$ cat config.mk
export PLATFORM = asap7
export DESIGN_NAME = alu_control
export DESIGN_NICKNAME = d
export VERILOG_FILES = /design/src/rtl/alu_pkg.sv /design/src/rtl/alu_control_decode.sv /design/src/rtl/alu_control.sv
export SDC_FILE = /design/constraint.sdc
export NUM_CORES = 1
export LEC_CHECK = 0
export BUFFER_PORTS_ARGS = -buffer_cell BUFx2_ASAP7_75t_R
export CORE_AREA = 1.2 1.2 5.3 5.5
export CORNER = BC
export DETAILED_ROUTE_END_ITERATION = 10
export DIE_AREA = 0 0 6.5 6.7
export HOLD_SLACK_MARGIN = 15.0
export SETUP_SLACK_MARGIN = 20.0
export SLEW_MARGIN = 30
export SYNTH_ARGS = -nofsm -noshare
export SYNTH_HDL_FRONTEND = slang
export SYNTH_SLANG_ARGS = --single-unit
$ cat constraint.sdc
# times in ps, capacitances in fF
create_clock -name clk_i -period 100 [get_ports clk_i]
set_input_delay 20 -clock clk_i [delete_from_list [all_inputs] [get_ports clk_i]]
set_output_delay 20 -clock clk_i [all_outputs]
set_load 2 [all_outputs]
$ cat src/rtl/alu_pkg.sv
// Shared ALU operation encodings, main-control class codes and supported
// R-type function codes for the MIPS execute-stage ALU control.
package alu_pkg;

  typedef enum logic [3:0] {
    ALU_AND     = 4'b0000,
    ALU_OR      = 4'b0001,
    ALU_ADD     = 4'b0010,
    ALU_SUB     = 4'b0110,
    ALU_SLT     = 4'b0111,
    ALU_NOR     = 4'b1100,
    ALU_INVALID = 4'b1111
  } alu_oper_e;

  localparam logic [1:0] ALUOP_LWSW  = 2'b00;
  localparam logic [1:0] ALUOP_BEQ   = 2'b01;
  localparam logic [1:0] ALUOP_RTYPE = 2'b10;

  localparam logic [3:0] FUNCT_ADD = 4'b0000;
  localparam logic [3:0] FUNCT_SUB = 4'b0010;
  localparam logic [3:0] FUNCT_AND = 4'b0100;
  localparam logic [3:0] FUNCT_OR  = 4'b0101;
  localparam logic [3:0] FUNCT_SLT = 4'b1010;
  localparam logic [3:0] FUNCT_NOR = 4'b0111;

endpackage

$ cat src/rtl/alu_control_decode.sv
// Combinational mapping of main-control ALU class and R-type funct field
// onto the ALU operation select, flagging unsupported function codes.
module alu_control_decode
  import alu_pkg::*;
(
  input  logic [1:0] alu_op_i,
  input  logic [5:0] funct_field_i,
  output alu_oper_e  operation_o,
  output logic       illegal_o
);

  // Only funct[3:0] distinguishes the supported R-type operations.
  logic unused_funct_hi;
  assign unused_funct_hi = ^funct_field_i[5:4];

  always_comb begin
    operation_o = ALU_INVALID;
    illegal_o   = 1'b1;
    case (alu_op_i)
      ALUOP_LWSW: begin
        operation_o = ALU_ADD;
        illegal_o   = 1'b0;
      end
      ALUOP_BEQ, 2'b11: begin
        operation_o = ALU_SUB;
        illegal_o   = 1'b0;
      end
      ALUOP_RTYPE: begin
        // Unknown or X funct bits match no item and fall to INVALID.
        illegal_o = 1'b0;
        case (funct_field_i[3:0])
          FUNCT_ADD: operation_o = ALU_ADD;
          FUNCT_SUB: operation_o = ALU_SUB;
          FUNCT_AND: operation_o = ALU_AND;
          FUNCT_OR:  operation_o = ALU_OR;
          FUNCT_SLT: operation_o = ALU_SLT;
          FUNCT_NOR: operation_o = ALU_NOR;
          default: begin
            operation_o = ALU_INVALID;
            illegal_o   = 1'b1;
          end
        endcase
      end
      default: begin
        operation_o = ALU_INVALID;
        illegal_o   = 1'b1;
      end
    endcase
  end

endmodule

$ cat src/rtl/alu_control.sv
// ALU control for the MIPS execute stage: combinational decode followed by
// one register stage; result holds while valid_i is low.
module alu_control
  import alu_pkg::*;
(
  input  logic       clk_i,
  input  logic       rst_n_i,
  input  logic       valid_i,
  input  logic [1:0] alu_op_i,
  input  logic [5:0] funct_field_i,
  output logic [3:0] operation_o,
  output logic       valid_o,
  output logic       illegal_o
);

  alu_oper_e operation_d, operation_q;
  logic      illegal_d, illegal_q;
  logic      valid_q;

  alu_control_decode u_decode (
    .alu_op_i      (alu_op_i),
    .funct_field_i (funct_field_i),
    .operation_o   (operation_d),
    .illegal_o     (illegal_d)
  );

  always_ff @(posedge clk_i or negedge rst_n_i) begin
    if (!rst_n_i) begin
      operation_q <= ALU_ADD;
      illegal_q   <= 1'b0;
      valid_q     <= 1'b0;
    end else begin
      valid_q <= valid_i;
      if (valid_i) begin
        operation_q <= operation_d;
        illegal_q   <= illegal_d;
      end
    end
  end

  assign operation_o = operation_q;
  assign illegal_o   = illegal_q;
  assign valid_o     = valid_q;

endmodule

[Word-level counts from Yosys, hierarchy flattened]
Index checks and enable logic that the tools add are counted.
Storage, ports and cells
  input port bits: 11
  register bits after elaboration: 6
  output and inout bits: 6
  logic and storage cells: 20
Operators by class
  multiplexer cells: 4
  reduce and logical (&&, ||, !) cells: 5
  equal/unequal tests: 8
Operators by type and width (number)
  $pmux W4 S6: 1
  $eq A4 B3 Y1 const B: 3
  $pmux W4 S3: 1
  $reduce_or A6 Y1: 1
  $eq A2 B2 Y1 const B: 2
  $eq A4 B2 Y1 const B: 1
  $eq A4 B4 Y1 const B: 1
  $logic_not A4 Y1: 1
  $reduce_or A3 Y1: 1
  $eq A2 B1 Y1 const B: 1
  $logic_not A2 Y1: 1
  $pmux W1 S2: 1
  $reduce_or A2 Y1: 1
  $mux W1: 1

[Longest topological paths before layout]
Gate-level depths: netlist of the first run.
  depth in word-level cells: 4
  mapped depth: 4
  mapped depth without buffers: 4

[Cells and area by module]
A second synthesis of the first run with hierarchy kept.
Unflattened totals
  cells, all modules: 43
  area total of the unflattened synthesis: 5.380 um2
Modules (own cells, without submodules)
  alu_control: area an instance 3.718 um2, cells each 25, instances 1
  alu_control_decode: area an instance 1.662 um2, cells each 18, instances 1

[Worst setup path before layout of the first run]
OpenSTA, ideal clock, no wires.
  path kind: input-to-reg
  from: input port alu_op_i[0]
  to: register operation_q[0] (netlist: operation_o[0])
  cell stages on the path: 4
  setup slack: 6.4 ps
  arrival: 79.0 ps
  data required time: 85.4 ps
  setup time: 14.6 ps
  path through: INVx1 -> AND3x1 -> OA21x2 -> AO21x2
Between the ends
  longest elaborated chain between the ends: 3
RTL lines
  from (decl): RTL line alu_control.sv:9  | input logic [1:0] alu_op_i,
  $eq A2 B1 Y1 or $eq A2 B2 Y1 (tied branches): RTL line alu_control_decode.sv:19  | case (alu_op_i)
  $reduce_or A2 Y1
  $pmux W4 S3 (*): RTL line alu_control_decode.sv:19
  to (signal assigned): RTL line alu_control.sv:35  | operation_q <= operation_d;
  to (decl): RTL line alu_control.sv:16  | alu_oper_e operation_d, operation_q;
Mark *: on every way between the ends. The rest lies on a longest branch, timed or not.
A chain may end at the register's enable or synchronous reset.

[Worst setup path after layout of the first run]
  from: register operation_q[1] (netlist: operation_o[1])
  to: output port operation_o[1]
RTL lines
  to (decl): RTL line alu_control.sv:11  | output logic [3:0] operation_o,
No word-level cell between the ends.

==> results.toml, run 1 <==
[floorplan]
initial_core_util_pct = 29.2
die_h_um = 6.70
ios = 17
rows = 15
die_w_um = 6.50
die-area_um2 = 43.6
core_um2 = 16.4

[synthesis]
synth_adder_area_share_pct = 0
syn_inst = 35
synth_compound_area_share_pct = 28.7
synth_warnings = 1
yosys.area_share.simple_pct = 8.84
synth_comb_area_leader = "compound AO/OA/AOI/OAI gates"
yosysSeqAreaShare_pct = 47.6
syn_avg_cell_area_um2 = 0.137
synth-xor-area-share_pct = 3.66
ys_ff_latch = 6
syn_area_um2 = 4.78
ys_types = 18

[worst_setup_path]
critPathRequiredTime_ps = 80
worstSetupEndpoint = "operation_o[1]"
reg2reg_from = "illegal_o"
crit_start = "operation_o[1]"
worst_r2r_path_depth = 4
end_kind = "output port"
crit_path_start_kind = "flip-flop"
crit_slowest_cell = "DFFASRHQNx1"
crit_arrival_ps = 91
r2r-end = "illegal_o"
reg2reg_setup_slack_ps = -2
crit_type = "reg2out"
cp_cell_sequence = "INVx1, BUFx3"
crit_path_max_incr_delay_ps = 42
path_max_fanout = 2

[power_and_ir_drop]
pwr-share-clk_pct = 31.8
total_power_uw = 222
p_sw_share_pct = 29.9
p_comb_share_pct = 32.8
vdd_drop_max_uv = 6480
seqPwrFrac_pct = 35.3
power.internal_uw = 156
p_switching_uw = 66.4
powerDensity_nw_per_um2 = 26200
p_leak_nw = 4.37

[timing]
rsz0062_at_grt = "yes"
max_freq_mhz = 9020
period_share_pct = 111
whs_ps = 21.2
fin_skew_ps = 0
max_slew_margin_pct = 93.2
fin_ws_ps = -10.8
setup_violations = 8
fin_crit_ps = 111
tightest_slew_ps = 21.7
drv_slew = 0
hold_violations = 0
finalSetupTns_ps = -57.3

[outcome]
violations = "setup timing"
outcome = "complete, but fails checks"

[clock_network]
clkSinkCount = 6
root_buffer = "BUFx2"
htreeDepth = 1
cts_buffers = 3
cts_tree = "built"
clk_pin_slew_worst_paths_ps = 9
cts.path.max_buffers = 2
clock_latency_ps = 26

[routing]
wl_per_cell_um = 0.930
detail-route-antenna-nets = 0
drtIter0Drc = 5
route.vias.total = 410
viasPerCell = 4.10
drc_errors = 0
drtPass1Iterations = 2
routed_wl_um = 93

[cells_and_area]
syn2layout_area_growth_pct = 77.4
utilization_pct = 51.7
multi_input_area_um2 = 2.10
drive_gt1_share_pct = 62.9
nets = 83
antennaDiodeCount = 0
register_area_um2 = 2.27
fill_cells = 98

[global_routing]
grt_max_degree = 7
track_usage_pct = 3.06
grt_overflow = 0
grt_pass1_vias = 454
grt_pass1_wl_um = 163

[placed_design]
port_buffers = 14
routabilityCongestion = 0.446
dp_hpwl_um = 76.7

[flow_run]
maxCapViolCount = 0

[worst_hold_path]
hp-class = "in2reg"
==> logic make-up (layout without fill, tap and decap cells) <==
family                 Yosys count  in the layout
AO/OA/AOI/OAI                   12             12
XOR/XNOR                         1              1
buffers and inverters           11             41
flip-flops                       6              6
other                            1              6
AND/OR/NAND/NOR                  4              4
==> layout by cell type (no fill, tap or decap) <==
| master | count |
|---|---|
| TIEHIx1 | 6 |
| AND3x4 | 1 |
| INVx2 | 3 |
| AO22x2 | 1 |
| AO21x2 | 1 |
| AOI22x1 | 1 |
| INVx3 | 2 |
| BUFx2 | 16 |
| NAND2x1 | 1 |
| INVx1 | 6 |
| OA21x2 | 2 |
| AO21x1 | 2 |
| BUFx3 | 14 |
| OR3x2 | 1 |
| NAND2x2 | 1 |
| DFFASRHQNx1 | 6 |
| OA211x2 | 1 |
| OA22x2 | 1 |
| OAI21x1 | 2 |
| AO32x1 | 1 |
| XNOR2x1 | 1 |
==> power groups by stage <==
stage | clock (mW) | sequential [mW] | combinational [mW]
2_1_floorplan | 0 | 0.0796 | 0.0315
3_3_place_gp | 0 | 0.0797 | 0.0581
3_5_place_dp | 0 | 0.0798 | 0.0583
4_1_cts | 0.0704 | 0.0786 | 0.0693
5_1_grt | 0.0750 | 0.0787 | 0.0773
6_report | 0.0707 | 0.0785 | 0.0729
==> layer usage <==
metal,routed length (um),track usage (%),vias to the layer above,share of wire (%)
M1,-,-,175,-
M2,31,4.73,204,33
M3,47,6.25,21,51
M4,4,0.485,10,4.3
M5,10,3.81,0,11
M6,0,0,0,0
M7,0,0,-,0
==> flip-flops by register name, indices dropped and copies added, names as in the netlist <==
register,cells
valid_o,1
operation_o,4
illegal_o,1
==> worst min-delay path by stage <==
stage,startpoint,slack [ps],cells past startpoint,endpoint
after floorplan,rst_n_i,-6,0,operation_o[1]
after global placement,rst_n_i,22,1,operation_o[1]
after detailed placement,rst_n_i,22,1,operation_o[1]
after CTS,funct_field_i[3],21,3,operation_o[3]
after global routing,funct_field_i[3],21,3,operation_o[3]
final,funct_field_i[3],21,3,operation_o[3]
==> repair_timing <==
action	CTS	global route
endpoints found under the setup margin	7	11
hold buffers	5	0
resized for setup	6	1
setup buffers	3	2
endpoints found under the hold margin	8	0
pin swaps	2	0
==> worst max-delay path, delay by kind of cell (launching register included) <==
kind,cells,cell delay (ps)
buffers and inverters,2,23
flip-flops,1,42
==> area by class of cell <==
cell class,count,area share [%]
inverters,11,6.87
flip-flops and latches,6,26.8
repair buffers,27,25.6
multi-input cells,17,24.7
well taps,30,10.3
tie cells,6,3.09
clock buffers,3,2.58
==> per-stage QoR <==
stage,area (um2),instances,setup slack (ps)
after detailed placement,7.36,87,-6.55
final,8.49,100,-10.8
after CTS,8.30,98,-10.5
after floorplan,5.21,40,14.9
after global placement,7.36,87,-6.43
after global routing,8.49,100,-14.7
==> synth_stat cells <==
master,instances,area (um2)
INVx1,10,0.437
DFFASRHQNx1,6,2.27
AO21x1,2,0.175
OA21x2,2,0.204
OAI21x1,2,0.233
AND3x1,1,0.0875
AO21x2,1,0.102
AO22x1,1,0.131
AO32x1,1,0.117
AOI22x1,1,0.146
INVx2,1,0.0583
NAND2x1,1,0.0875
NAND2x2,1,0.146
OA211x2,1,0.117
OA22x2,1,0.146
OR3x2,1,0.102
TIEHIx1,1,0.0437
XNOR2x1,1,0.175
(Power assumes the default switching activity.)
==> inputs of run 2 (changes only) <==
--- a/config.mk
+++ b/config.mk
@@ -10,9 +10,11 @@
 export CORNER = BC
 export DETAILED_ROUTE_END_ITERATION = 10
 export DIE_AREA = 0 0 6.5 6.7
+export GPL_ROUTABILITY_DRIVEN = 1
 export HOLD_SLACK_MARGIN = 15.0
 export SETUP_SLACK_MARGIN = 20.0
 export SLEW_MARGIN = 30
 export SYNTH_ARGS = -nofsm -noshare
 export SYNTH_HDL_FRONTEND = slang
 export SYNTH_SLANG_ARGS = --single-unit
+export TNS_END_PERCENT = 1
==> run 2 against run 1 <==
Net effect: the flow still finishes with violations (setup timing); via count decreased by 1.7%; critical endpoint unchanged; power fell by 2.0%; setup slack improved by 1.4 ps; final cell count unchanged; combinational power decreased by 2%; largest cell class unchanged; die area unchanged.
==> results.toml, run 2 (same netlist as run 1, synthesis figures left out) <==
[floorplan]
core_um2 = 16.4
die_h_um = 6.70
die_w_um = 6.50
die-area_um2 = 43.6
initial_core_util_pct = 29.2
ios = 17
rows = 15

[routing]
drc_errors = 0
drtIter0Drc = 8
detail-route-antenna-nets = 0
viasPerCell = 4.03
wl_per_cell_um = 0.880
drtPass1Iterations = 2
route.vias.total = 403
routed_wl_um = 88

[worst_setup_path]
r2r-end = "operation_o[2]"
reg2reg_from = "operation_o[2]"
path_max_fanout = 2
reg2reg_setup_slack_ps = 11
crit_arrival_ps = 89
end_kind = "output port"
worstSetupEndpoint = "operation_o[1]"
critPathRequiredTime_ps = 80
crit_start = "operation_o[1]"
crit_type = "reg2out"
crit_path_start_kind = "flip-flop"
worst_r2r_path_depth = 3

[timing]
fin_ws_ps = -9.41
fin_skew_ps = 0
max_slew_margin_pct = 93.2
drv_slew = 0
finalSetupTns_ps = -46.8
tightest_slew_ps = 21.8
period_share_pct = 109
rsz0062_at_grt = "yes"
max_freq_mhz = 9140
fin_crit_ps = 109
hold_violations = 0
setup_violations = 6

[placed_design]
port_buffers = 14
pre_cts_slack_ps = -7.53
dp.cells = 90
dp_hpwl_um = 74.5
routabilityCongestion = 0.447
place_area_um2 = 7.57

[power_and_ir_drop]
p_leak_nw = 4.27
pwr-share-clk_pct = 31.5
powerDensity_nw_per_um2 = 25800
power.internal_uw = 155
p_comb_share_pct = 32.8
p_switching_uw = 63.0
vdd_drop_max_uv = 5550
seqPwrFrac_pct = 35.6
p_sw_share_pct = 28.9

[global_routing]
grt_max_degree = 7
grt_overflow = 0
track_usage_pct = 3.03
grt_pass1_vias = 447
grt_pass1_wl_um = 163

[cells_and_area]
fin_cells = 100
antennaDiodeCount = 0
nets = 83
fill_cells = 101
layout_common_cells = "15 x BUFx2, 15 x BUFx3, 9 x INVx1"
drive_gt1_share_pct = 57.1
utilization_pct = 51.4
syn2layout_area_growth_pct = 76.2
final_area_um2 = 8.43
largest_register_ffs = 4

[flow_run]
maxCapViolCount = 0

[outcome]
violations = "setup timing"
outcome = "complete, but fails checks"

[clock_network]
clock_latency_ps = 25
htreeDepth = 1
cts_tree = "built"
cts.path.max_buffers = 2
cts_buffers = 3
clk_pin_slew_worst_paths_ps = 9
clkSinkCount = 6
root_buffer = "BUFx2"

[worst_hold_path]
hp-class = "in2reg"
holdCritStartpoint = "valid_i"
[run 2: cell types whose count changed in the layout (fill, tap and decap cells not counted)]
cell	delta
AO22x1	+1
AO22x2	-1
INVx3	-1
BUFx3	+1
INVx2	-2
INVx1	+3
BUFx2	-1
[run 2: cell type report]
class,instances,area (um2),area share [%]
Tie cell,6,0.262,3.11
Timing Repair Buffer,27,2.19,26.0
Clock buffer,3,0.219,2.60
Inverter,11,0.525,6.23
Tap cell,30,0.875,10.4
Sequential cell,6,2.27,27.0
Multi-Input combinational cell,17,2.08,24.7
[run 2: worst min-delay path by stage]
stage	endpoint	depth (start not counted)
CTS	operation_o[1]	3
detailed placement	operation_o[1]	1
floorplan	operation_o[1]	0
finish	operation_o[1]	3
global placement	operation_o[1]	1
global route	operation_o[1]	3
[run 2: worst max-delay path, cell delays in order, from the launching register on]
cell and delay [ps]:
DFFASRHQNx1 41, INVx1 8, BUFx3 14
[run 2: repair_timing]
| action | in CTS | in global routing |
|---|---|---|
| gates cloned | 0 | 0 |
| endpoints found under the hold margin | 8 | 0 |
| pin swaps | 2 | 2 |
| setup buffers | 3 | 0 |
| hold buffers | 4 | 0 |
| endpoints found under the setup margin | 7 | 11 |
| gates resized for setup | 6 | 0 |
[run 2: power by group through the flow]
| stage | Clock, mW | Combinational, mW | Sequential [mW] |
|---|---|---|---|
| floorplan | 0 | 0.0312 | 0.0788 |
| global placement | 0 | 0.0609 | 0.0789 |
| detailed placement | 0 | 0.0613 | 0.0789 |
| CTS | 0.0691 | 0.0720 | 0.0776 |
| global route | 0.0731 | 0.0759 | 0.0779 |
| finish | 0.0687 | 0.0715 | 0.0777 |
[run 2: metrics by stage]
step | hold WS, ps | total power, mW
after floorplan | -5.79 | 0.110
after global placement | 21.5 | 0.140
after detailed placement | 21.7 | 0.140
after CTS | 20.7 | 0.219
after global routing | 20.7 | 0.227
final | 20.6 | 0.218
[run 2: layer usage]
| metal | vias to the layer above | global-route usage, % | wire (um) | share of wire [%] |
|---|---|---|---|---|
| M6 | 0 | 0 | 0 | 0 |
| M1 | 176 | - | - | - |
| M2 | 195 | 5.00 | 30 | 34 |
| M4 | 9 | 0.582 | 6 | 6.8 |
| M7 | - | 0 | 0 | 0 |
| M5 | 0 | 2.88 | 7 | 8.0 |
| M3 | 23 | 6.48 | 44 | 50 |
